This run uses the IHP SG13G2 PDK with a modified .lib file. The gates' delay, capacitance and power values were changed, so the results differ from those of the original IHP SG13G2. The other PDK files (.lef, .gds, wire RC) are unchanged.

### config.mk
export PLATFORM = ihp-sg13g2
export DESIGN_NAME = nn_host_bridge_flat
export DESIGN_NICKNAME = d
export VERILOG_FILES = /design/src/rtl/nn_host_bridge_pkg.sv /design/src/rtl/nn_host_bridge_if.sv /design/src/rtl/nn_byte_packer.sv /design/src/rtl/nn_host_bridge.sv /design/src/flat_wrapper.sv
export SDC_FILE = /design/constraint.sdc
export NUM_CORES = 1
export LEC_CHECK = 0
export BUFFER_PORTS_ARGS = -buffer_cell sg13g2_buf_4
export CORE_ASPECT_RATIO = 1.4
export CORE_MARGIN = 20
export CORE_UTILIZATION = 59
export DETAILED_ROUTE_END_ITERATION = 12
export HOLD_SLACK_MARGIN = 0.02
export LIB_FILES = /design/modified/sg13g2_stdcell_typ_1p20V_25C.lib
export PLACE_DENSITY = 0.82
export SLEW_MARGIN = 20
export SYNTH_ARGS = -nofsm -noshare
export SYNTH_HDL_FRONTEND = slang
export SYNTH_HIERARCHICAL = 1
export SYNTH_SLANG_ARGS = --single-unit
export TNS_END_PERCENT = 30
### constraint.sdc
create_clock -name clk -period 4.85 [get_ports clk]
set_input_delay 1.2125 -clock clk [delete_from_list [all_inputs] [get_ports clk]]
set_output_delay 1.2125 -clock clk [all_outputs]
set_load 0.02 [all_outputs]
### src/rtl/nn_host_bridge_pkg.sv
// Shared definitions for the NeuralNetwork host bridge.
// Holds the memory-map widths, the host command opcodes, the bridge
// FSM state type and a helper that says which states take host bytes.
package nn_host_bridge_pkg;

    localparam int unsigned MM_DEPTH = 17;  // NN address width
    localparam int unsigned MM_SIZE  = 16;  // NN write data width
    localparam int unsigned Q_SIZE   = 16;  // NN read data width

    localparam logic [7:0] OP_WRITE = 8'h57;
    localparam logic [7:0] OP_READ  = 8'h52;
    localparam logic [7:0] OP_BURST = 8'h42;

    typedef enum logic [3:0] {
        StIdle,
        StAddr0,
        StAddr1,
        StAddr2,
        StCount,
        StDhi,
        StDlo,
        StIssueWr,
        StIssueRd,
        StWaitRd,
        StTxHi,
        StTxLo
    } bridge_state_t;

    // States in which a host byte may be consumed.
    function automatic logic state_accepts(input bridge_state_t s);
        return s inside {StIdle, StAddr0, StAddr1, StAddr2, StCount, StDhi, StDlo};
    endfunction

endpackage

### src/rtl/nn_host_bridge_if.sv
// Bundle of the host byte link and the NN memory-mapped port.
//   master: the bridge (drives in_ready, out_*, write_*, read_addr, cmd_error)
//   slave : host transport + NN top (drives in_data/in_valid, out_ready,
//           read_data, busy)
interface nn_host_bridge_if
    import nn_host_bridge_pkg::*;
#(
    parameter int unsigned ADDR_W  = MM_DEPTH,
    parameter int unsigned DATA_W  = MM_SIZE,
    parameter int unsigned RDATA_W = Q_SIZE
) ();

    logic [7:0]         in_data;
    logic               in_valid;
    logic               in_ready;
    logic [7:0]         out_data;
    logic               out_valid;
    logic               out_ready;
    logic               write_enable;
    logic [ADDR_W-1:0]  write_addr;
    logic [DATA_W-1:0]  write_data;
    logic [ADDR_W-1:0]  read_addr;
    logic [RDATA_W-1:0] read_data;
    logic               busy;
    logic               cmd_error;

    modport master (
        input  in_data, in_valid, out_ready, read_data, busy,
        output in_ready, out_data, out_valid, write_enable, write_addr, write_data,
        output read_addr, cmd_error
    );

    modport slave (
        output in_data, in_valid, out_ready, read_data, busy,
        input  in_ready, out_data, out_valid, write_enable, write_addr, write_data,
        input  read_addr, cmd_error
    );

endinterface

### src/rtl/nn_byte_packer.sv
// Assembles host bytes into a 24-bit address field and a 16-bit data field.
// Ports:
//   clk_i, rst_ni   clock, synchronous active-low clear
//   we_i            store byte_i this cycle
//   sel_data_i      1: target the data field, 0: the address field
//   idx_i           byte lane (2 = addr MSB ... 0 = LSB; data uses 1/0)
//   byte_i          byte being accepted
//   addr_o, data_o  field contents including the byte stored this cycle,
//                   so the caller can act on a complete field in the same
//                   cycle its last byte arrives
module nn_byte_packer (
    input  logic        clk_i,
    input  logic        rst_ni,
    input  logic        we_i,
    input  logic        sel_data_i,
    input  logic [1:0]  idx_i,
    input  logic [7:0]  byte_i,
    output logic [23:0] addr_o,
    output logic [15:0] data_o
);

    logic [23:0] addr_q, addr_d;
    logic [15:0] data_q, data_d;

    always_comb begin
        addr_d = addr_q;
        data_d = data_q;
        if (we_i) begin
            if (sel_data_i) begin
                if (idx_i[0]) data_d[15:8] = byte_i;
                else          data_d[7:0]  = byte_i;
            end else begin
                case (idx_i)
                    2'd2:    addr_d[23:16] = byte_i;
                    2'd1:    addr_d[15:8]  = byte_i;
                    default: addr_d[7:0]   = byte_i;
                endcase
            end
        end
    end

    always_ff @(posedge clk_i) begin
        if (!rst_ni) begin
            addr_q <= '0;
            data_q <= '0;
        end else begin
            addr_q <= addr_d;
            data_q <= data_d;
        end
    end

    assign addr_o = addr_d;
    assign data_o = data_d;

endmodule

### src/rtl/nn_host_bridge.sv
// Host-side initiator for the NeuralNetwork memory-mapped port.
// Parses WRITE (57 a a a d d), READ (52 a a a) and BURST (42 a a a N d d ...)
// frames from the host byte stream, issues write strobes / timed reads while
// honouring busy, and returns read results as two big-endian bytes.
// Ports:
//   clk    rising-edge clock
//   reset  synchronous, active-low
//   bus    nn_host_bridge_if.master (host byte link + NN port + cmd_error)
module nn_host_bridge
    import nn_host_bridge_pkg::*;
#(
    parameter int unsigned ADDR_W   = MM_DEPTH,
    parameter int unsigned DATA_W   = MM_SIZE,
    parameter int unsigned RDATA_W  = Q_SIZE,
    parameter int unsigned READ_LAT = 1
) (
    input  logic            clk,
    input  logic            reset,
    nn_host_bridge_if.master bus
);

    bridge_state_t     state_q, state_d;
    logic [7:0]        op_q, op_d;
    logic [ADDR_W-1:0] addr_cnt_q, addr_cnt_d;
    logic [8:0]        word_cnt_q, word_cnt_d;
    logic [7:0]        lat_cnt_q, lat_cnt_d;
    logic [15:0]       rdata_q, rdata_d;
    logic [ADDR_W-1:0] wr_addr_q, wr_addr_d;
    logic [DATA_W-1:0] wr_data_q, wr_data_d;
    logic [ADDR_W-1:0] rd_addr_q, rd_addr_d;
    logic              cmd_err_q, cmd_err_d;

    logic        in_ready_c, fire, we_c, out_valid_c;
    logic [7:0]  out_data_c;
    logic        pk_we, pk_sel_data;
    logic [1:0]  pk_idx;
    logic [23:0] pk_addr;
    logic [15:0] pk_data;

    nn_byte_packer u_packer (
        .clk_i      (clk),
        .rst_ni     (reset),
        .we_i       (pk_we),
        .sel_data_i (pk_sel_data),
        .idx_i      (pk_idx),
        .byte_i     (bus.in_data),
        .addr_o     (pk_addr),
        .data_o     (pk_data)
    );

    assign in_ready_c = reset && state_accepts(state_q);
    assign fire       = bus.in_valid && in_ready_c;

    always_comb begin
        state_d     = state_q;
        op_d        = op_q;
        addr_cnt_d  = addr_cnt_q;
        word_cnt_d  = word_cnt_q;
        lat_cnt_d   = lat_cnt_q;
        rdata_d     = rdata_q;
        wr_addr_d   = wr_addr_q;
        wr_data_d   = wr_data_q;
        rd_addr_d   = rd_addr_q;
        cmd_err_d   = 1'b0;
        we_c        = 1'b0;
        out_valid_c = 1'b0;
        out_data_c  = 8'h00;
        pk_we       = 1'b0;
        pk_sel_data = 1'b0;
        pk_idx      = 2'd0;

        unique case (state_q)
            StIdle: begin
                if (fire) begin
                    if (bus.in_data inside {OP_WRITE, OP_READ, OP_BURST}) begin
                        op_d    = bus.in_data;
                        state_d = StAddr0;
                    end else begin
                        cmd_err_d = 1'b1;
                    end
                end
            end
            StAddr0: begin
                pk_we  = fire;
                pk_idx = 2'd2;
                if (fire) state_d = StAddr1;
            end
            StAddr1: begin
                pk_we  = fire;
                pk_idx = 2'd1;
                if (fire) state_d = StAddr2;
            end
            StAddr2: begin
                pk_we  = fire;
                pk_idx = 2'd0;
                if (fire) begin
                    // Upper address bits beyond ADDR_W are dropped by the cast.
                    addr_cnt_d = ADDR_W'(pk_addr);
                    if (op_q == OP_READ) begin
                        rd_addr_d = ADDR_W'(pk_addr);
                        state_d   = StIssueRd;
                    end else if (op_q == OP_BURST) begin
                        state_d = StCount;
                    end else begin
                        state_d = StDhi;
                    end
                end
            end
            StCount: begin
                if (fire) begin
                    word_cnt_d = (bus.in_data == 8'h00) ? 9'd256 : {1'b0, bus.in_data};
                    state_d    = StDhi;
                end
            end
            StDhi: begin
                pk_we       = fire;
                pk_sel_data = 1'b1;
                pk_idx      = 2'd1;
                if (fire) state_d = StDlo;
            end
            StDlo: begin
                pk_we       = fire;
                pk_sel_data = 1'b1;
                pk_idx      = 2'd0;
                if (fire) begin
                    // Load the write port now so it is stable for the strobe cycle.
                    wr_addr_d = addr_cnt_q;
                    wr_data_d = DATA_W'(pk_data);
                    state_d   = StIssueWr;
                end
            end
            StIssueWr: begin
                if (!bus.busy) begin
                    we_c = 1'b1;
                    if (op_q == OP_BURST) begin
                        addr_cnt_d = addr_cnt_q + ADDR_W'(1);
                        word_cnt_d = word_cnt_q - 9'd1;
                        state_d    = (word_cnt_q == 9'd1) ? StIdle : StDhi;
                    end else begin
                        state_d = StIdle;
                    end
                end
            end
            StIssueRd: begin
                if (!bus.busy) begin
                    lat_cnt_d = 8'(READ_LAT - 1);
                    state_d   = StWaitRd;
                end
            end
            StWaitRd: begin
                if (lat_cnt_q == 8'd0) begin
                    rdata_d = 16'(bus.read_data);
                    state_d = StTxHi;
                end else begin
                    lat_cnt_d = lat_cnt_q - 8'd1;
                end
            end
            StTxHi: begin
                out_valid_c = 1'b1;
                out_data_c  = rdata_q[15:8];
                if (bus.out_ready) state_d = StTxLo;
            end
            StTxLo: begin
                out_valid_c = 1'b1;
                out_data_c  = rdata_q[7:0];
                if (bus.out_ready) state_d = StIdle;
            end
            default: state_d = StIdle;
        endcase
    end

    always_ff @(posedge clk) begin
        if (!reset) begin
            state_q    <= StIdle;
            op_q       <= 8'h00;
            addr_cnt_q <= '0;
            word_cnt_q <= '0;
            lat_cnt_q  <= '0;
            rdata_q    <= '0;
            wr_addr_q  <= '0;
            wr_data_q  <= '0;
            rd_addr_q  <= '0;
            cmd_err_q  <= 1'b0;
        end else begin
            state_q    <= state_d;
            op_q       <= op_d;
            addr_cnt_q <= addr_cnt_d;
            word_cnt_q <= word_cnt_d;
            lat_cnt_q  <= lat_cnt_d;
            rdata_q    <= rdata_d;
            wr_addr_q  <= wr_addr_d;
            wr_data_q  <= wr_data_d;
            rd_addr_q  <= rd_addr_d;
            cmd_err_q  <= cmd_err_d;
        end
    end

    assign bus.in_ready     = in_ready_c;
    assign bus.out_valid    = out_valid_c;
    assign bus.out_data     = out_data_c;
    assign bus.write_enable = we_c;
    assign bus.write_addr   = wr_addr_q;
    assign bus.write_data   = wr_data_q;
    assign bus.read_addr    = rd_addr_q;
    assign bus.cmd_error    = cmd_err_q;

endmodule

### src/flat_wrapper.sv
// flat-port wrapper written by rule: the top's interface ports become plain ports
module nn_host_bridge_flat import nn_host_bridge_pkg::*;
#(
    parameter int unsigned ADDR_W   = MM_DEPTH,
    parameter int unsigned DATA_W   = MM_SIZE,
    parameter int unsigned RDATA_W  = Q_SIZE,
    parameter int unsigned READ_LAT = 1
)
  (clk, reset, bus_in_data, bus_in_valid, bus_out_ready, bus_read_data, bus_busy, bus_in_ready, bus_out_data, bus_out_valid, bus_write_enable, bus_write_addr, bus_write_data, bus_read_addr, bus_cmd_error);
  nn_host_bridge_if #(.ADDR_W(ADDR_W), .DATA_W(DATA_W), .RDATA_W(RDATA_W)) bus_i ();
  input  logic clk;
  input  logic reset;
  input wire logic [$bits(bus_i.in_data)-1:0] bus_in_data;
  input wire logic [$bits(bus_i.in_valid)-1:0] bus_in_valid;
  input wire logic [$bits(bus_i.out_ready)-1:0] bus_out_ready;
  input wire logic [$bits(bus_i.read_data)-1:0] bus_read_data;
  input wire logic [$bits(bus_i.busy)-1:0] bus_busy;
  output wire logic [$bits(bus_i.in_ready)-1:0] bus_in_ready;
  output wire logic [$bits(bus_i.out_data)-1:0] bus_out_data;
  output wire logic [$bits(bus_i.out_valid)-1:0] bus_out_valid;
  output wire logic [$bits(bus_i.write_enable)-1:0] bus_write_enable;
  output wire logic [$bits(bus_i.write_addr)-1:0] bus_write_addr;
  output wire logic [$bits(bus_i.write_data)-1:0] bus_write_data;
  output wire logic [$bits(bus_i.read_addr)-1:0] bus_read_addr;
  output wire logic [$bits(bus_i.cmd_error)-1:0] bus_cmd_error;
  assign bus_i.in_data = bus_in_data;
  assign bus_i.in_valid = bus_in_valid;
  assign bus_i.out_ready = bus_out_ready;
  assign bus_i.read_data = bus_read_data;
  assign bus_i.busy = bus_busy;
  assign bus_in_ready = bus_i.in_ready;
  assign bus_out_data = bus_i.out_data;
  assign bus_out_valid = bus_i.out_valid;
  assign bus_write_enable = bus_i.write_enable;
  assign bus_write_addr = bus_i.write_addr;
  assign bus_write_data = bus_i.write_data;
  assign bus_read_addr = bus_i.read_addr;
  assign bus_cmd_error = bus_i.cmd_error;
  nn_host_bridge #(.ADDR_W(ADDR_W), .DATA_W(DATA_W), .RDATA_W(RDATA_W), .READ_LAT(READ_LAT)) u_core (.clk(clk), .reset(reset), .bus(bus_i));
endmodule
### ihp-sg13g2_excerpts/config.mk
# Some lines of ihp-sg13g2/config.mk
# The design's config.mk overrides what is set with ?=.
export DONT_USE_CELLS += \
sg13g2_lgcp_1 \
sg13g2_sighold \
sg13g2_slgcp_1 \
sg13g2_dfrbp_2
export CORE_MARGIN ?= 17.5
export PLACE_DENSITY ?= 0.65
export MIN_ROUTING_LAYER    ?= Metal2
export MAX_ROUTING_LAYER    ?= Metal5
### ihp-sg13g2_excerpts/tech.lef
# Some lines of ihp-sg13g2/lef/sg13g2_tech.lef
LAYER Metal2
  TYPE ROUTING ;
  DIRECTION VERTICAL ;
  PITCH 0.48 ;
  WIDTH 0.20 ;
END Metal2
LAYER Metal3
  TYPE ROUTING ;
  DIRECTION HORIZONTAL ;
  PITCH 0.42 ;
  WIDTH 0.20 ;
END Metal3
LAYER Metal4
  TYPE ROUTING ;
  DIRECTION VERTICAL ;
  PITCH 0.48 ;
  WIDTH 0.20 ;
END Metal4
LAYER Metal5
  TYPE ROUTING ;
  DIRECTION HORIZONTAL ;
  PITCH 0.42 ;
  WIDTH 0.20 ;
END Metal5
# Some lines of ihp-sg13g2/lef/sg13g2_stdcell.lef
SITE CoreSite
  CLASS CORE ;
  SIZE 0.48 BY 3.78 ;
END CoreSite
### ihp-sg13g2_excerpts/setRC.tcl
# Some lines of ihp-sg13g2/setRC.tcl
# kohm/um and pF/um, for estimates until the routed wires are extracted.
set_layer_rc -layer Metal2 -resistance 2.53519E-03 -capacitance 1.69121E-04
set_layer_rc -layer Metal3 -resistance 1.54329E-03 -capacitance 1.82832E-04
set_layer_rc -layer Metal4 -resistance 6.31424E-04 -capacitance 1.66454E-04
set_layer_rc -layer Metal5 -resistance 6.84051E-04 -capacitance 8.57431E-05
set_wire_rc -signal -resistance 2.07259E-03 -capacitance 1.73072E-04
set_wire_rc -clock -resistance 2.48603E-03 -capacitance 1.44812E-04
### ihp-sg13g2_excerpts/modified/cells.lib
/* Modified .lib (not the original IHP SG13G2 values) */
/* An excerpt, not the whole library; the values are the modified ones that the flow read. It holds,
   for a selection of cell families, the type with the most instances after synthesis of the first
   run. Some cells of the worst setup path after synthesis of the first run are included. Delay
   tables are given for some arcs of that path, cut to the rows and columns near its slews and
   loads. Of an arc's conditions, only those that set its delay on the path are kept. The other
   tables are samples, cut to their first index points. Everything else is left out. */
/* /design/modified/sg13g2_stdcell_typ_1p20V_25C.lib (modified) */
library (sg13g2_stdcell_typ_1p20V_25C) {
  delay_model : table_lookup;
  capacitive_load_unit (1,pf);
  leakage_power_unit : "1pW";
  time_unit : "1ns";
  voltage_unit : "1V";
  input_threshold_pct_fall : 50;
  input_threshold_pct_rise : 50;
  nom_voltage : 1.2;
  output_threshold_pct_fall : 50;
  output_threshold_pct_rise : 50;
  slew_lower_threshold_pct_fall : 20;
  slew_lower_threshold_pct_rise : 20;
  slew_upper_threshold_pct_fall : 80;
  slew_upper_threshold_pct_rise : 80;
  power_lut_template (POWER_7x7ds1) {
    variable_1 : input_transition_time;
    variable_2 : total_output_net_capacitance;
  }
  lu_table_template (TIMING_DELAY_7x7ds1) {
    variable_1 : input_net_transition;
    variable_2 : total_output_net_capacitance;
  }
  power_lut_template (passive_POWER_7x1ds1) {
    variable_1 : input_transition_time;
  }
  cell (sg13g2_a21oi_1) {
    area : 9.072;
    cell_leakage_power : 45.7908;
    pin (Y) {
      direction : "output";
      function : "!((A1*A2)+B1)";
      max_capacitance : 0.3;
      timing () {
        related_pin : "A1";
        timing_sense : negative_unate;
        timing_type : combinational;
        cell_fall (TIMING_DELAY_7x7ds1) {
          index_1 ("0.0186, 0.0966, 0.174");
          index_2 ("0.001, 0.0234, 0.039");
          values ( \
            "0.0635744, 0.216186, 0.319268", \
            "0.110498, 0.283822, 0.387835", \
            "0.139855, 0.34331, 0.453109" \
          );
        }
      }
      internal_power () {
        related_pin : "B1";
        rise_power (POWER_7x7ds1) {
          index_1 ("0.0186, 0.0966");
          index_2 ("0.001, 0.0234");
          values ( \
            "0.00167563, 0.00200996", \
            "0.00163122, 0.00182401" \
          );
        }
      }
    }
    pin (A1) {
      direction : "input";
      capacitance : 0.00319476;
      rise_capacitance : 0.00316508;
      fall_capacitance : 0.00322444;
    }
    pin (A2) {
      direction : "input";
      capacitance : 0.00323246;
      rise_capacitance : 0.00328157;
      fall_capacitance : 0.00318335;
    }
    pin (B1) {
      direction : "input";
      capacitance : 0.00305099;
      rise_capacitance : 0.00312573;
      fall_capacitance : 0.00297626;
    }
  }
  cell (sg13g2_and2_1) {
    area : 9.072;
    cell_leakage_power : 92.1987;
    pin (X) {
      direction : "output";
      function : "(A*B)";
      max_capacitance : 0.3;
      timing () {
        related_pin : "A";
        timing_sense : positive_unate;
        timing_type : combinational;
        cell_fall (TIMING_DELAY_7x7ds1) {
          index_1 ("0.0186, 0.0966");
          index_2 ("0.001, 0.0234, 0.039");
          values ( \
            "0.102049, 0.203259, 0.266472", \
            "0.162787, 0.266521, 0.329988" \
          );
        }
      }
    }
    pin (A) {
      direction : "input";
      capacitance : 0.00249171;
      rise_capacitance : 0.00249348;
      fall_capacitance : 0.00248993;
    }
    pin (B) {
      direction : "input";
      capacitance : 0.0024854;
      rise_capacitance : 0.00253771;
      fall_capacitance : 0.00243309;
    }
  }
  cell (sg13g2_buf_1) {
    area : 7.2576;
    cell_leakage_power : 99.2853;
    pin (X) {
      direction : "output";
      function : "A";
      max_capacitance : 0.3;
    }
    pin (A) {
      direction : "input";
      capacitance : 0.00269343;
      rise_capacitance : 0.00272835;
      fall_capacitance : 0.00265852;
    }
  }
  cell (sg13g2_buf_4) {
    area : 14.5152;
    pin (X) {
      direction : "output";
      function : "A";
      max_capacitance : 1.2;
      timing () {
        related_pin : "A";
        timing_sense : positive_unate;
        timing_type : combinational;
        cell_rise (TIMING_DELAY_7x7ds1) {
          index_1 ("0.0186, 0.0966, 0.174");
          index_2 ("0.001, 0.0936");
          values ( \
            "0.133931, 0.276832", \
            "0.212742, 0.357879", \
            "0.26851, 0.418321" \
          );
        }
      }
    }
    pin (A) {
      direction : "input";
      capacitance : 0.00440556;
      rise_capacitance : 0.00459245;
      fall_capacitance : 0.00421868;
    }
  }
  cell (sg13g2_dfrbpq_1) {
    area : 48.9888;
    cell_leakage_power : 382.887;
    pin (Q) {
      direction : "output";
      function : "IQ";
      max_capacitance : 0.3;
      timing () {
        related_pin : "CLK";
        timing_sense : non_unate;
        timing_type : rising_edge;
        cell_rise (TIMING_DELAY_7x7ds1) {
          index_1 ("0.0186, 0.0966");
          index_2 ("0.001, 0.0234");
          values ( \
            "0.175069, 0.248143", \
            "0.217149, 0.290866" \
          );
        }
      }
    }
    pin (CLK) {
      direction : "input";
      capacitance : 0.00335131;
      rise_capacitance : 0.00359291;
      fall_capacitance : 0.00306944;
      internal_power () {
        rise_power (passive_POWER_7x1ds1) {
          index_1 ("0.0186, 0.0966");
          values ( \
            "0.00629668, 0.00607648" \
          );
        }
      }
    }
    pin (D) {
      direction : "input";
      capacitance : 0.00171774;
      rise_capacitance : 0.00170553;
      fall_capacitance : 0.00172996;
    }
    pin (RESET_B) {
      direction : "input";
      capacitance : 0.00615486;
      rise_capacitance : 0.00616687;
      fall_capacitance : 0.00614484;
    }
    ff (IQ,IQN) {
      clear : "RESET_B'";
      clocked_on : "CLK";
      next_state : "D";
    }
  }
  cell (sg13g2_inv_1) {
    area : 5.4432;
    cell_leakage_power : 35.2818;
    pin (Y) {
      direction : "output";
      function : "!(A)";
      max_capacitance : 0.3;
      timing () {
        related_pin : "A";
        timing_sense : negative_unate;
        timing_type : combinational;
        cell_rise (TIMING_DELAY_7x7ds1) {
          index_1 ("0.0186, 0.0966, 0.174");
          index_2 ("0.001, 0.0234, 0.039");
          values ( \
            "0.031464, 0.129892, 0.19605", \
            "0.0609451, 0.19489, 0.263683", \
            "0.0756727, 0.246376, 0.323193" \
          );
        }
      }
    }
    pin (A) {
      direction : "input";
      capacitance : 0.00312552;
      rise_capacitance : 0.00318193;
      fall_capacitance : 0.00306912;
    }
  }
  cell (sg13g2_mux2_1) {
    area : 18.144;
    cell_leakage_power : 125.633;
    pin (X) {
      direction : "output";
      function : "(!S*A0)+(S*A1)";
      max_capacitance : 0.3;
      timing () {
        related_pin : "S";
        timing_sense : negative_unate;
        timing_type : combinational;
        when : "(A0 * !A1)";
        cell_fall (TIMING_DELAY_7x7ds1) {
          index_1 ("0.0966, 0.174, 0.3294");
          index_2 ("0.001, 0.0234, 0.039");
          values ( \
            "0.21155, 0.292736, 0.337323", \
            "0.237717, 0.318758, 0.363528", \
            "0.275252, 0.356408, 0.401055" \
          );
        }
      }
      internal_power () {
        related_pin : "S";
        rise_power (POWER_7x7ds1) {
          index_1 ("0.0186, 0.0966");
          index_2 ("0.001, 0.0234, 0.039");
          values ( \
            "0.00644451, 0.00671473, 0.00673426", \
            "0.00637966, 0.00663618, 0.00667764" \
          );
        }
      }
    }
    pin (A0) {
      direction : "input";
      capacitance : 0.00294738;
      rise_capacitance : 0.00299239;
      fall_capacitance : 0.00290236;
    }
    pin (A1) {
      direction : "input";
      capacitance : 0.00305769;
      rise_capacitance : 0.00310251;
      fall_capacitance : 0.00301286;
    }
    pin (S) {
      direction : "input";
      capacitance : 0.00535333;
      rise_capacitance : 0.00540239;
      fall_capacitance : 0.00530427;
    }
  }
  cell (sg13g2_nand2_1) {
    area : 7.2576;
    cell_leakage_power : 63.3716;
    pin (Y) {
      direction : "output";
      function : "!(A*B)";
      max_capacitance : 0.3;
    }
    pin (A) {
      direction : "input";
      capacitance : 0.00294365;
      rise_capacitance : 0.00298619;
      fall_capacitance : 0.0029011;
    }
    pin (B) {
      direction : "input";
      capacitance : 0.00303768;
      rise_capacitance : 0.00315795;
      fall_capacitance : 0.0029174;
    }
  }
  cell (sg13g2_nand2_2) {
    area : 10.8864;
    pin (Y) {
      direction : "output";
      function : "!(A*B)";
      max_capacitance : 0.6;
      timing () {
        related_pin : "A";
        timing_sense : negative_unate;
        timing_type : combinational;
        cell_fall (TIMING_DELAY_7x7ds1) {
          index_1 ("0.0186, 0.0966");
          index_2 ("0.001, 0.0468, 0.078");
          values ( \
            "0.0491334, 0.227422, 0.345123", \
            "0.0861356, 0.300696, 0.419828" \
          );
        }
      }
    }
    pin (A) {
      direction : "input";
      capacitance : 0.00570345;
      rise_capacitance : 0.0057979;
      fall_capacitance : 0.00560901;
    }
    pin (B) {
      direction : "input";
      capacitance : 0.00582739;
      rise_capacitance : 0.00607136;
      fall_capacitance : 0.00558343;
    }
  }
  cell (sg13g2_nor2_1) {
    area : 7.2576;
    cell_leakage_power : 39.8033;
    pin (Y) {
      direction : "output";
      function : "!(A+B)";
      max_capacitance : 0.3;
    }
    pin (A) {
      direction : "input";
      capacitance : 0.00291905;
      rise_capacitance : 0.00289169;
      fall_capacitance : 0.00294641;
    }
    pin (B) {
      direction : "input";
      capacitance : 0.0028023;
      rise_capacitance : 0.00287306;
      fall_capacitance : 0.00273153;
    }
  }
  cell (sg13g2_nor3_2) {
    area : 16.3296;
    pin (Y) {
      direction : "output";
      function : "!(A+B+C)";
      max_capacitance : 0.6;
      timing () {
        related_pin : "A";
        timing_sense : negative_unate;
        timing_type : combinational;
        cell_rise (TIMING_DELAY_7x7ds1) {
          index_1 ("0.0186, 0.0966");
          index_2 ("0.001, 0.0468");
          values ( \
            "0.0879737, 0.345886", \
            "0.119562, 0.380357" \
          );
        }
      }
    }
    pin (A) {
      direction : "input";
      capacitance : 0.0055293;
      rise_capacitance : 0.00546615;
      fall_capacitance : 0.00559245;
    }
    pin (B) {
      direction : "input";
      capacitance : 0.00552173;
      rise_capacitance : 0.00552014;
      fall_capacitance : 0.0055233;
    }
    pin (C) {
      direction : "input";
      capacitance : 0.00534898;
      rise_capacitance : 0.00551342;
      fall_capacitance : 0.00518452;
    }
  }
  cell (sg13g2_o21ai_1) {
    area : 9.072;
    cell_leakage_power : 53.1888;
    pin (Y) {
      direction : "output";
      function : "!((A1+A2)*B1)";
      max_capacitance : 0.3;
      timing () {
        related_pin : "A1";
        timing_sense : negative_unate;
        timing_type : combinational;
        cell_rise (TIMING_DELAY_7x7ds1) {
          index_1 ("0.0186, 0.0966, 0.174");
          index_2 ("0.001, 0.0234");
          values ( \
            "0.132346, 0.442781", \
            "0.18879, 0.506943", \
            "0.22549, 0.561855" \
          );
        }
      }
    }
    pin (A1) {
      direction : "input";
      capacitance : 0.00330412;
      rise_capacitance : 0.0033949;
      fall_capacitance : 0.00321334;
    }
    pin (A2) {
      direction : "input";
      capacitance : 0.00327379;
      rise_capacitance : 0.00345699;
      fall_capacitance : 0.00309059;
    }
    pin (B1) {
      direction : "input";
      capacitance : 0.00314544;
      rise_capacitance : 0.00323363;
      fall_capacitance : 0.00305725;
    }
  }
  cell (sg13g2_or4_1) {
    area : 14.5152;
    cell_leakage_power : 65.7778;
    pin (X) {
      direction : "output";
      function : "(A+B+C+D)";
      max_capacitance : 0.3;
      timing () {
        related_pin : "A";
        timing_sense : positive_unate;
        timing_type : combinational;
        cell_rise (TIMING_DELAY_7x7ds1) {
          index_1 ("0.0186, 0.0966");
          index_2 ("0.001, 0.0234");
          values ( \
            "0.093219, 0.189324", \
            "0.152669, 0.248563" \
          );
        }
      }
    }
    pin (A) {
      direction : "input";
      capacitance : 0.00333833;
      rise_capacitance : 0.00335532;
      fall_capacitance : 0.00332134;
    }
    pin (B) {
      direction : "input";
      capacitance : 0.00322132;
      rise_capacitance : 0.0032666;
      fall_capacitance : 0.00317606;
    }
    pin (C) {
      direction : "input";
      capacitance : 0.00317906;
      rise_capacitance : 0.00324483;
      fall_capacitance : 0.00311331;
    }
    pin (D) {
      direction : "input";
      capacitance : 0.00307315;
      rise_capacitance : 0.00320768;
      fall_capacitance : 0.00293863;
    }
  }
  cell (sg13g2_tiehi) {
    area : 7.2576;
    cell_leakage_power : 28.4524;
    pin (L_HI) {
      direction : "output";
      function : "1";
    }
  }
  cell (sg13g2_xor2_1) {
    area : 14.5152;
    cell_leakage_power : 101.649;
    pin (X) {
      direction : "output";
      function : "(A^B)";
      max_capacitance : 0.3;
      timing () {
        related_pin : "A";
        timing_sense : non_unate;
        timing_type : combinational;
        cell_rise (TIMING_DELAY_7x7ds1) {
          index_1 ("0.0186, 0.0966");
          index_2 ("0.001, 0.0234, 0.039");
          values ( \
            "0.071646, 0.232614, 0.34286", \
            "0.106554, 0.272996, 0.383601" \
          );
        }
      }
    }
    pin (A) {
      direction : "input";
      capacitance : 0.00654961;
      rise_capacitance : 0.00662756;
      fall_capacitance : 0.00647164;
    }
    pin (B) {
      direction : "input";
      capacitance : 0.0058546;
      rise_capacitance : 0.00594712;
      fall_capacitance : 0.00576207;
    }
  }
}
(results with the modified .lib)
Word level (Yosys, flattened, before mapping)
Cells that the tools add are included.
{ "word_totals": {"regBits": 146, "latchBits": 0, "ram_bits": 0, "rom_bits": 0, "input_bits": 29, "n_memories": 0} }
{ "classes": {"addsub": 3, "n_mul": 0, "n_div": 0, "n_lt_le_gt_ge": 0, "n_eq_ne": 34, "shift": 0, "mux": 47, "bitwise": 0, "reduce_logical": 24} }
{ "op_table": {"columns": ["cell", "n"], "rows": [
  ["2-to-1 mux 17 bit", 5],
  ["2-to-1 mux 4 bit", 15],
  ["2-to-1 mux 8 bit", 6],
  ["one-hot mux 4 bit (12 select lines)", 1],
  ["== test 8 x 7 -> 1 bit, second input constant", 5],
  ["2-to-1 mux 9 bit", 4],
  ["one-hot mux 17 bit (2 select lines)", 1],
  ["2-to-1 mux 16 bit", 2],
  ["one-hot mux 8 bit (2 select lines)", 2],
  ["inequality test 2 x 1 -> 1 bit, second input constant", 9],
  ["one-hot mux 9 bit (2 select lines)", 1],
  ["adder 17 x 1 -> 17 bit, second input constant", 1],
  ["== test 4 x 3 -> 1 bit, second input constant", 4],
  ["== test 4 bit, second input constant", 4],
  ["zero test 8 bit", 2],
  ["AND reduction 13 bit", 1],
  ["inequality test 2 bit, second input constant", 6],
  ["AND reduction 3 bit", 4],
  ["== test 9 x 1 -> 1 bit, second input constant", 1],
  ["subtractor 9 x 1 -> 9 bit, second input constant", 1],
  ["== test 4 x 2 -> 1 bit, second input constant", 2],
  ["2-to-1 mux 1 bit", 8],
  ["AND reduction 4 bit", 2],
  ["OR reduction 2 bit", 4],
  ["13 further kinds", 17]
]} }

Longest topological paths before layout
Gate-level depths: netlist of the first run.
{ "depth": {"depth_word": 10, "ltp_mapped": 13, "mapped_depth_nobuf": 9} }

Modules after synthesis
Netlist of the first run, hierarchy kept.
{ "by_module_without_submodules": {"columns": ["mod", "n_inst", "cells_each", "area_each_um2", "seq_area_each_um2"], "rows": [
  ["nn_host_bridge", 1, 706, 11339.8, 5535.7],
  ["nn_byte_packer", 1, 191, 3605.2, 1959.6]
]} }

Worst setup path before layout of the first run
OpenSTA, ideal clock, no wires.
{ "synth_path": {"path_type": "input port to flip-flop", "start": "input port reset", "end": "register u_core.addr_cnt_q[4]", "setup_ps": 167, "arrival_time_ps": 3590, "required_time_ps": 4683, "setup_slack_ps": 1093, "cell_stages": 12, "path_buffers": 3, "cell_sequence": "buf_4 > nand2_2 > nor2_1 > and2_1 > nand2b_1 > buf_4 > nor3_2 > buf_8 > mux2_1 > and2_1 > o21ai_1 > a21oi_1"} }
{ "synth_via": {"elab_chain_cells": 6} }
{ "synth_rtl": {"columns": ["item", "line", "source"], "rows": [
  ["start, declared", "flat_wrapper.sv:12", "input logic reset;"],
  ["logical AND 1 bit", "nn_host_bridge.sv:51", "assign in_ready_c = reset && state_accepts(state_q);"],
  ["logical AND 1 bit", "nn_host_bridge.sv:52", "assign fire = bus.in_valid && in_ready_c;"],
  ["2-to-1 mux 1 bit", "nn_host_bridge.sv:72", "unique case (state_q)"],
  ["via u_core.pk_we", "nn_host_bridge.sv:35", "logic pk_we, pk_sel_data;"],
  ["2-to-1 mux 17 bit", "nn_byte_packer.sv:28", "if (we_i) begin"],
  ["via u_core.pk_addr[4]", "nn_host_bridge.sv:37", "logic [23:0] pk_addr;"],
  ["2-to-1 mux 17 bit", "nn_host_bridge.sv:96", "if (fire) begin"],
  ["one-hot mux 17 bit (2 select lines)", "nn_host_bridge.sv:72", null],
  ["end signal, assigned", "nn_host_bridge.sv:187", "addr_cnt_q <= addr_cnt_d;"],
  ["end, declared", "nn_host_bridge.sv:24", "logic [ADDR_W-1:0] addr_cnt_q, addr_cnt_d;"]
]} }
The timed path passes the listed nets, and every way through them passes these cells. The select of a mux whose other input is x is not followed.
A chain may end at the register's enable or synchronous reset.

Worst setup path after layout of the first run
{ "layout_path": {"start": "register u_core.state_q[2]", "end": "output port bus_out_data[6]"} }
{ "layout_via": {"elab_chain_cells": 2} }
{ "layout_rtl": {"columns": ["item", "line", "source"], "rows": [
  ["start, declared", "nn_host_bridge.sv:22", "bridge_state_t state_q, state_d;"],
  ["start signal, assigned", "nn_host_bridge.sv:174", "state_q <= StIdle;"],
  ["start signal, assigned", "nn_host_bridge.sv:185", "state_q <= state_d;"],
  ["== test 4 bit", "nn_host_bridge.sv:72", null],
  ["one-hot mux 8 bit (2 select lines) *", "nn_host_bridge.sv:72", null],
  ["end, declared", "flat_wrapper.sv:19", "output wire logic [$bits(bus_i.out_data)-1:0] bus_out_data;"]
]} }
Every way passes the cells marked *; elsewhere a longest branch is shown, timed or not.

The excerpt's cells in the synthesized netlist of the first run
{ "synth_cell_usage": {"columns": ["lib_cell", "n", "area_um2"], "rows": [
  ["dfrbpq_1", 153, 7495.3],
  ["a21oi_1", 121, 1097.7],
  ["nand2_1", 94, 682.2],
  ["and2_1", 73, 662.3],
  ["o21ai_1", 56, 508.0],
  ["mux2_1", 54, 979.8],
  ["nor2_1", 41, 297.6],
  ["buf_1", 25, 181.4],
  ["inv_1", 19, 103.4],
  ["buf_4", 11, 159.7],
  ["or4_1", 5, 72.6],
  ["xor2_1", 4, 58.1],
  ["nor3_2", 3, 49.0],
  ["tiehi", 2, 14.5],
  ["nand2_2", 1, 10.9],
  ["types not in the excerpt (22)", 235, 2572.6],
  ["all cells", 897, 14945.0]
]} }

Cell delays on the worst setup path before layout of the first run
OpenSTA, ideal clock, no wires.
{ "synth_launch": {"path_type": "input port to flip-flop", "port_arrival_ns": 1.2125} }
{ "synth_path_arcs": {"columns": ["lib_cell", "arc", "edges", "in_slew_ns", "load_pF", "arc_delay_ns", "out_arrival_ns"], "rows": [
  ["buf_4", "A -> X", "rise -> rise", 0.0000, 0.0208, 0.1455, 1.3580],
  ["nand2_2", "A -> Y", "rise -> fall", 0.0704, 0.0221, 0.1670, 1.5250],
  ["nor2_1", "A -> Y", "fall -> rise", 0.1472, 0.0025, 0.1060, 1.6311],
  ["and2_1", "B -> X", "rise -> rise", 0.0688, 0.0118, 0.2245, 1.8556],
  ["nand2b_1", "B -> Y", "rise -> fall", 0.1132, 0.0042, 0.1417, 1.9973],
  ["buf_4", "A -> X", "fall -> fall", 0.0863, 0.0279, 0.2152, 2.2125],
  ["nor3_2", "A -> Y", "fall -> rise", 0.0717, 0.0428, 0.3465, 2.5590],
  ["buf_8", "A -> X", "rise -> rise", 0.3772, 0.0540, 0.3491, 2.9081],
  ["mux2_1", "S -> X", "rise -> fall", 0.1022, 0.0054, 0.2294, 3.1375],
  ["and2_1", "A -> X", "fall -> fall", 0.0516, 0.0032, 0.1379, 3.2754],
  ["o21ai_1", "A1 -> Y", "fall -> rise", 0.0410, 0.0032, 0.1788, 3.4542],
  ["a21oi_1", "A1 -> Y", "rise -> fall", 0.1460, 0.0017, 0.1355, 3.5896]
]} }
{ "synth_capture": {"arrival_time_ns": 3.5896, "required_time_ns": 4.6829, "setup_slack_ns": 1.0932} }

(results with the modified .lib)
==> summary.md, run 1 <==
| Metric | Value |
|---|---|
| Routing usage on Metal2 | 26.2% |
| CP Capture Point | bus_out_data[6] |
| Starting Density | 60.2% |
| Vias in the first global route | 6672 |
| Mapped cell area | 14400 µm² |
| TNS Setup | 0 ps |
| CP Capture Type | output pin |
| Slew margin rel. | 56.2% |
| Metal3 usage | 13.9% |
| Critical Path Source Type | flip-flop |
| First-pass GRT wire length | 43600 µm |
| Crit path buffers/inverters | 4 |
| Outcome | finished with violations |
| Crit path time final | 4150 ps |
| Filler cells | 1073 |
| Setup crit start | u_core/state_q[2]$_SDFFE_PN0P_ |
| Critical path depth | 7 |
| Slew Limit Fails | 0 |
| Via count | 6887 |
| Die Wd | 172 µm |
| Final nets | 1190 |
| R2R cell count | 10 |
| Tcrit/Tclk final | 85.5% |
| Area of the multi-input gates | 6300 µm² |
| Metal4 WL post-DR | 1380 µm |
| WL Metal3 | 11200 µm |
| GRT Residual Overflow | 0 |
| WL final | 27700 µm |
| Post-detail-place hpwl | 20200 µm |
| Syn Area/Cell | 16.7 µm² |
| Crit-path cells | buf_1 -> buf_1 -> nor2b_1 -> nand2_1 -> buf_1 -> nor2_1 -> buf_4 |
| Final hold vios | 0 |
| Area delta synth->final | 26.0% |
| Slew @ Worst Pin | 1100 ps |
| Layout cell share with drive strength beyond 1 | 13.2% |
| Worst r2r src | u_core/state_q[0]$_SDFFE_PN0P_ |
| Ports | 91 |
| WP data required | 3640 ps |
| DR DRC count | 0 |
| Site row count | 48 |
| Sequential cell area | 7150 µm² |
| Worst min-delay path startpoint | u_core/lat_cnt_q[7]$_SDFFE_PN0P_ |
| Busiest grt layer | Metal2 |
| Core ar. | 23900 µm² |
| Max-cap violation count | 0 |
| Sink Count | 146 |
| Metal2 WL | 15100 µm |
| Maximum VDD drop | 7.14 mV |
| HP Class | flip-flop to flip-flop |
| Slowest stage cell, crit path | buf_1 |
| CP dominant cell by count | buf_1 |
| Max clock buf depth | 3 |
| Hold Buf Count CTS | 0 |
| R2R setup slack | 1050 ps |
| Worst reg2reg path endpoint | u_core/addr_cnt_q[11]$_SDFFE_PN0P_ |
| Wire per inst | 23.6 µm |
| Antenna-violating nets left | 0 |
| Worst EP arrival | 2930 ps |
| Die Y-Extent | 225 µm |
| Pre-Repair DR Iteration Count | 4 |
| Metal4 usage | 0.138% |
| Pins over their fanout limit | 1 |
| CTS root buf | buf_8 |
| Post-CTS sizing | 0 |
| WHS | 377 ps |
| Post-CTS Setup Bufs | 0 |
| Antenna cells | 0 |
| Max incr delay on CP | 370 ps |
| CP top delay family | buffers and inverters |
| Largest net degree at the start of global routing | 17 |
| Final setup violation count | 0 |
| PortBufs | 90 |
| Routability-driven placement congestion ratio | 0.518 |
| Warnings from Yosys | 5 |
| Antenna violations before repair | 0 |
| Pleak | 0.289 µW |
| Cell Pwr Density | 116 nW/µm² |
| CTS tree | done |
| Placed cell area | 16500 µm² |
| Finished layout cell area | 18100 µm² |
| RSZ-0062 raised after global routing | no |
| CP Class | flip-flop to output pin |
| Die ar. | 38600 µm² |
| Worst clock skew | 16.9 ps |
| Failing checks | max-fanout violations |
| Post-Syn Instances | 862 |
| CTS HTree Levels | 5 |
| Max Clock Freq | 241 MHz |
| Core Util, Final | 75.8% |
| CP max FO | 8 |
| CTS buffer count | 49 |
| Clock transition at path regs | 60 ps |
| TAP cells | 0 |
| Initial DRC count | 438 |
| Via density | 5.87 |
| Worst-skew pair later-pin latency | 860 ps |
| Global Route Usage Sum | 9.74% |
worst min-delay path by stage:
stage	to	slack, ps	depth (start not counted)
finish	u_core/lat_cnt_q[7]$_SDFFE_PN0P_	380	2
global route	u_core/op_q[5]$_SDFFE_PN0P_	400	1
CTS	u_core/op_q[3]$_SDFFE_PN0P_	380	1
detailed placement	u_core/op_q[3]$_SDFFE_PN0P_	360	1
global placement	u_core/lat_cnt_q[7]$_SDFFE_PN0P_	360	2
floorplan	u_core/lat_cnt_q[7]$_SDFFE_PN0P_	330	2
through the flow:
| stage | power, µW | instances | worst slack, ps |
|---|---|---|---|
| floorplan | 981 | 1006 | 1100 |
| global placement | 1010 | 1110 | 991 |
| detailed placement | 1010 | 1110 | 974 |
| CTS | 2110 | 1173 | 694 |
| global route | 2180 | 1173 | 503 |
| finish | 2100 | 1173 | 703 |
cells in the final DEF, fill, tap and decap left out, types with 12 or more instances in the layout:
master      n
and2_1     73
buf_4      90
buf_8      33
nand2_1    87
a21oi_1   114
nor3_1     17
nand4_1    16
inv_1      33
nand2b_1   66
o21ai_1    49
tiehi     146
buf_1      78
dfrbpq_1  146
mux2_1     54
buf_16     16
a21o_1     12
nand3_1    21
nor2_1     41
worst reg2reg max path: stages (launching register included):
cell and delay [ps]:
dfrbpq_1 290, buf_1 350, inv_1 290, nand3_1 230, a21oi_1 410, nand2b_1 600
o21ai_1 460, nand2_1 320, nand3b_1 320, o21ai_1 300, nor3_1 110
registers in the layout (all words and copies together), names as in the netlist:
name / count
u_core/bus.cmd_error: 1
u_core/u_packer/addr_q: 17
u_core/bus.read_addr: 17
u_core/bus.write_addr: 17
u_core/word_cnt_q: 9
u_core/state_q: 4
u_core/bus.write_data: 16
u_core/op_q: 8
u_core/rdata_q: 16
u_core/lat_cnt_q: 8
u_core/addr_cnt_q: 17
u_core/u_packer/data_q: 16
cell type report:
cell class,instances,area share (%)
Sequential cell,146,39.5
Multi-Input combinational cell,628,34.8
Timing Repair Buffer,170,10.5
Clock buffer,49,8.31
Tie cell,146,5.86
Inverter,20,0.612
Clock inverter,14,0.421
metal layers:
| layer | vias up | part of all wire [%] |
|---|---|---|
| Metal5 | - | 0.11 |
| Metal1 | 3536 | - |
| Metal4 | 2 | 5.0 |
| Metal3 | 238 | 40 |
| Metal2 | 3111 | 55 |
power by group:
group	switching [µW]	internal, µW
clock	491	617
combinational	53.1	16.0
sequential	1.84	923
Note: power is estimated with default switching activity, not from simulation.
==> run 2: changes to the inputs <==
==> constraint.sdc (replaced) <==
create_clock -name clk -period 4.1 [get_ports clk]
set_input_delay 1.025 -clock clk [delete_from_list [all_inputs] [get_ports clk]]
set_output_delay 1.025 -clock clk [all_outputs]
set_load 0.02 [all_outputs]
(results with the modified .lib)
==> run 2 against run 1 <==
  * The run still ends with max-fanout violations unresolved
  * Highest routed layer unchanged
  * Cell count grew 0.51%
  * Largest cell class unchanged
  * Worst setup slack lost 440 ps
  * Cell area is 0.25% higher
==> summary.md, run 2 (synthesis gave the netlist of run 1 again) <==
| Metric | Value |
|---|---|
| CP Capture Type | output pin |
| Final hold vios | 0 |
| WP data required | 3070 ps |
| Max Clock Freq | 261 MHz |
| Layout cell share with drive strength beyond 1 | 13.2% |
| Max-cap violation count | 0 |
| CTS root buf | buf_8 |
| Routability-driven placement congestion ratio | 0.520 |
| Post-CTS Setup Bufs | 0 |
| Most frequent cells in the layout | dfrbpq_1, tiehi, a21oi_1 |
| CP Class | flip-flop to output pin |
| GRT Residual Overflow | 0 |
| Via density | 5.78 |
| Antenna violations before repair | 0 |
| Placed cell area | 16600 µm² |
| Vias in the first global route | 6756 |
| PortBufs | 90 |
| Global Route Usage Sum | 9.75% |
| Wire per inst | 23.4 µm |
| Worst clock skew | 10.7 ps |
| Die ar. | 38600 µm² |
| Slew margin rel. | 64.8% |
| Ports | 91 |
| CP max FO | 8 |
| HP Class | flip-flop to flip-flop |
| Worst-skew pair later-pin latency | 850 ps |
| CTS tree | done |
| Via count | 6818 |
| Final setup violation count | 0 |
| Slew @ Worst Pin | 883 ps |
| Slew Limit Fails | 0 |
| Area of the multi-input gates | 6300 µm² |
| RSZ-0062 raised after global routing | no |
| Post-CTS sizing | 0 |
| DR DRC count | 0 |
| Largest net degree at the start of global routing | 17 |
| Tcrit/Tclk final | 93.5% |
| Antenna cells | 0 |
| Antenna-violating nets left | 0 |
| Cell Pwr Density | 137 nW/µm² |
| Pre-Repair DR Iteration Count | 5 |
| Starting Density | 60.2% |
| TNS Setup | 0 ps |
| CTS buffer count | 49 |
| Pins over their fanout limit | 1 |
| First-pass GRT wire length | 43800 µm |
| Initial DRC count | 375 |
| Die Y-Extent | 225 µm |
| Hold Buf Count CTS | 0 |
| TAP cells | 0 |
| Outcome | finished with violations |
| Post-detail-place hpwl | 20700 µm |
| Final nets | 1196 |
| Sequential cell area | 7150 µm² |
| Area delta synth->final | 26.3% |
| CTS HTree Levels | 5 |
| Max clock buf depth | 3 |
| Maximum VDD drop | 2.70 mV |
| Site row count | 48 |
| Filler cells | 1074 |
| Finished layout cell area | 18100 µm² |
| WL final | 27600 µm |
| Sink Count | 146 |
| Critical Path Source Type | flip-flop |
| Core ar. | 23900 µm² |
| Clock transition at path regs | 60 ps |
| Failing checks | max-fanout violations |
| Die Wd | 172 µm |
| Worst EP arrival | 2810 ps |
| Crit path time final | 3830 ps |
| Pleak | 0.289 µW |
==> run 2: cell type report <==
class / count / area share [%]
clock inverters: 14 / 0.420
inverters: 20 / 0.610
tie cells: 146 / 5.84
repair buffers: 176 / 10.7
flip-flops and latches: 146 / 39.4
clock buffers: 49 / 8.29
multi-input cells: 628 / 34.7
==> run 2: report_power, final <==
group | internal (µW) | total, µW | switching (µW)
clock | 729 | 1310 | 581
sequential | 1090 | 1090 | 2.27
combinational | 19.1 | 81.4 | 62.2
total | 1840 | 2490 | 645
==> run 2: metal layers <==
layer   vias to the layer above  GRT usage [%]  routed length [µm]
Metal1                     3533              -                   -
Metal4                        4         0.0806                1430
Metal5                        -              0                   3
Metal3                      239           14.3               11400
Metal2                     3042           25.8               14700
==> run 2: path summary, 6_finish.rpt <==
check | start | to | slack, ps | cells past startpoint
hold reg to reg | u_core/op_q[3]$_SDFFE_PN0P_ | u_core/op_q[3]$_SDFFE_PN0P_ | 370 | 1
setup reg to reg | u_core/state_q[2]$_SDFFE_PN0P_ | u_core/addr_cnt_q[8]$_SDFFE_PN0P_ | 550 | 10
setup / recovery | u_core/state_q[2]$_SDFFE_PN0P_ | bus_out_data[3] | 270 | 7
hold / removal | u_core/op_q[3]$_SDFFE_PN0P_ | u_core/op_q[3]$_SDFFE_PN0P_ | 370 | 1
==> run 2: worst max-delay path: stages (launching register included) <==
cell and delay, ps:
dfrbpq_1 270, buf_1 260, buf_2 280, nor2b_1 190, nand2_1 200, buf_2 330
nor2_1 150, buf_4 270
==> run 2: stage by stage <==
stage,worst slack (ps),power [µW],instances,util [%],hold WS (ps)
floorplan,537,1160,1006,-,330
global placement,394,1190,1116,69.4,356
detailed placement,401,1190,1116,69.4,361
CTS,127,2500,1179,76.0,380
global route,22.3,2580,1179,76.0,407
finish,266,2490,1179,76.0,370
==> run 3: changes to the inputs <==
--- a/config.mk
+++ b/config.mk
@@ -8,11 +8,11 @@
 export BUFFER_PORTS_ARGS = -buffer_cell sg13g2_buf_4
 export CORE_ASPECT_RATIO = 1.4
 export CORE_MARGIN = 20
-export CORE_UTILIZATION = 59
+export CORE_UTILIZATION = 45
 export DETAILED_ROUTE_END_ITERATION = 12
 export HOLD_SLACK_MARGIN = 0.02
 export LIB_FILES = /design/modified/sg13g2_stdcell_typ_1p20V_25C.lib
-export PLACE_DENSITY = 0.82
+export PLACE_DENSITY = 0.65
 export SLEW_MARGIN = 20
 export SYNTH_ARGS = -nofsm -noshare
 export SYNTH_HDL_FRONTEND = slang
(results with the modified .lib)
==> run 3 against run 2 <==
  * The run still ends with max-fanout violations unresolved
  * Global-route usage decreased by 1.7 points
  * Power about the same
  * Largest cell class unchanged
  * Cell count increased by 0.25%
  * Worst hold slack got worse by 3.0 ps
  * Routed wire length increased by 1.9%
  * Die area increased by 24%
  * Clock power about the same
  * Clock skew decreased by 3.1 ps
  * Sequential power about the same
  * Critical endpoint is now bus_out_data[4]
  * Critical path type unchanged
  * Via count decreased by 0.88%
  * Sequential share of layout area decreased by 0.091 points
==> summary.md, run 3 (synthesis gave the netlist of run 1 again) <==
| Metric | Value |
|---|---|
| Sink Count | 146 |
| Final setup violation count | 0 |
| First-pass GRT wire length | 44400 µm |
| Max-cap violation count | 0 |
| Antenna violations before repair | 0 |
| CTS root buf | buf_8 |
| Ports | 91 |
| Core Util, Final | 58.0% |
| HP Class | flip-flop to flip-flop |
| Crit path time final | 3810 ps |
| Via count | 6758 |
| Outcome | finished with violations |
| Max incr delay on CP | 310 ps |
| Antenna-violating nets left | 0 |
| Final WS setup | 293 ps |
| Largest net degree at the start of global routing | 17 |
| Final Non-Filler Cells | 1182 |
| Total Power | 2490 µW |
| CP dominant cell by count | buf_2 |
| Core ar. | 31300 µm² |
| CTS tree | done |
| WL final | 28100 µm |
| Post-detail-place hpwl | 21500 µm |
| CP top delay family | buffers and inverters |
| Hold Buf Count CTS | 0 |
| RSZ-0062 raised after global routing | no |
| Die Wd | 191 µm |
| Slowest stage cell, crit path | buf_2 |
| # placed instances | 1119 |
| Worst hold path stage count | 2 |
| Slew Limit Fails | 0 |
| CP max FO | 8 |
| Antenna cells | 0 |
| Global Route Usage Sum | 8.01% |
| Wire per inst | 23.8 µm |
| CTS HTree Levels | 5 |
| CP Class | flip-flop to output pin |
| CP Capture Type | output pin |
| Crit-path cells | buf_1 -> buf_2 -> nor2b_1 -> nand2_1 -> buf_2 -> nor2_1 -> buf_4 |
| Die ar. | 48000 µm² |
| DR DRC count | 0 |
| Pleak | 0.506 µW |
| Slew margin rel. | 63.3% |
| Starting Density | 45.8% |
| Failing checks | max-fanout violations |
| Worst clock skew | 7.59 ps |
| Max clock buf depth | 3 |
| WP data required | 3070 ps |
| Crit path buffers/inverters | 4 |
| Place WS | 459 ps |
| Site row count | 55 |
| Layout cell share with drive strength beyond 1 | 13.5% |
| Critical path depth | 7 |
| Max Clock Freq | 263 MHz |
| Tcrit/Tclk final | 92.9% |
| Routability-driven placement congestion ratio | 0.519 |
| CTS buffer count | 49 |
| Area delta synth->final | 26.6% |
| Vias in the first global route | 6859 |
| GRT Residual Overflow | 0 |
| Worst-skew pair later-pin latency | 860 ps |
| Worst EP arrival | 2780 ps |
| Filler cells | 1760 |
| PortBufs | 90 |
| Via density | 5.72 |
| Maximum VDD drop | 4.29 mV |
| Initial DRC count | 331 |
| Final nets | 1199 |
| TNS Setup | 0 ps |
| Clock transition at path regs | 60 ps |
| Cell Pwr Density | 137 nW/µm² |
| Pins over their fanout limit | 1 |
| Slew @ Worst Pin | 920 ps |
| Most frequent cells in the layout | dfrbpq_1, tiehi, a21oi_1 |
| Final hold vios | 0 |
| TAP cells | 0 |
| Critical Path Source Type | flip-flop |
| Pre-Repair DR Iteration Count | 4 |
| Die Y-Extent | 251 µm |
| R2R cell count | 9 |
==> run 3: cell count changes in the layout (fill, tap and decap cells not counted), sizes merged <==
| cell | before | now |
|---|---|---|
| buf | 225 | 228 |
==> run 3: power by group <==
group	internal (µW)	switching, µW
clock network	730	581
logic	19.3	63.5
registers	1090	2.13
total	1840	646
==> run 3: final timing paths <==
check	startpoint	end	slack, ps
worst min register to register	u_core/lat_cnt_q[7]$_SDFFE_PN0P_	u_core/lat_cnt_q[7]$_SDFFE_PN0P_	370
worst min-delay path	u_core/lat_cnt_q[7]$_SDFFE_PN0P_	u_core/lat_cnt_q[7]$_SDFFE_PN0P_	370
worst max register to register	u_core/state_q[1]$_SDFFE_PN0P_	u_core/addr_cnt_q[11]$_SDFFE_PN0P_	730
worst max-delay path	u_core/state_q[2]$_SDFFE_PN0P_	bus_out_data[4]	290
==> run 3: area by class of cell <==
type	count	area [µm²]	area share, %
Clock buffer	49	1500	8.28
Tie cell	146	1060	5.83
Sequential cell	146	7150	39.3
Timing Repair Buffer	179	1980	10.9
Multi-Input combinational cell	628	6300	34.6
Clock inverter	14	76.2	0.419
Inverter	20	111	0.609
==> run 3: what timing repair did <==
| action | in CTS | in global routing |
|---|---|---|
| gates resized for setup | 0 | 2 |
| setup endpoints to repair | 0 | 8 |
| setup buffers | 0 | 0 |
==> run 3: worst min-delay path, cell delays in order (launching register included) <==
cell and delay [ps]:
dfrbpq_1 210, nand2_1 60, a21oi_1 60
==> run 3: routing by layer <==
layer / GRT usage, % / wire (µm)
Metal5: 0 / 1
Metal4: 0.0850 / 810
Metal2: 21.0 / 15400
Metal3: 12.0 / 12000
==> run 3: metrics by stage <==
stage / area, µm² / hold slack [ps]
floorplan: 15400 / 330
global placement: 16600 / 354
detailed placement: 16600 / 353
CTS: 18200 / 371
global route: 18200 / 396
finish: 18200 / 367
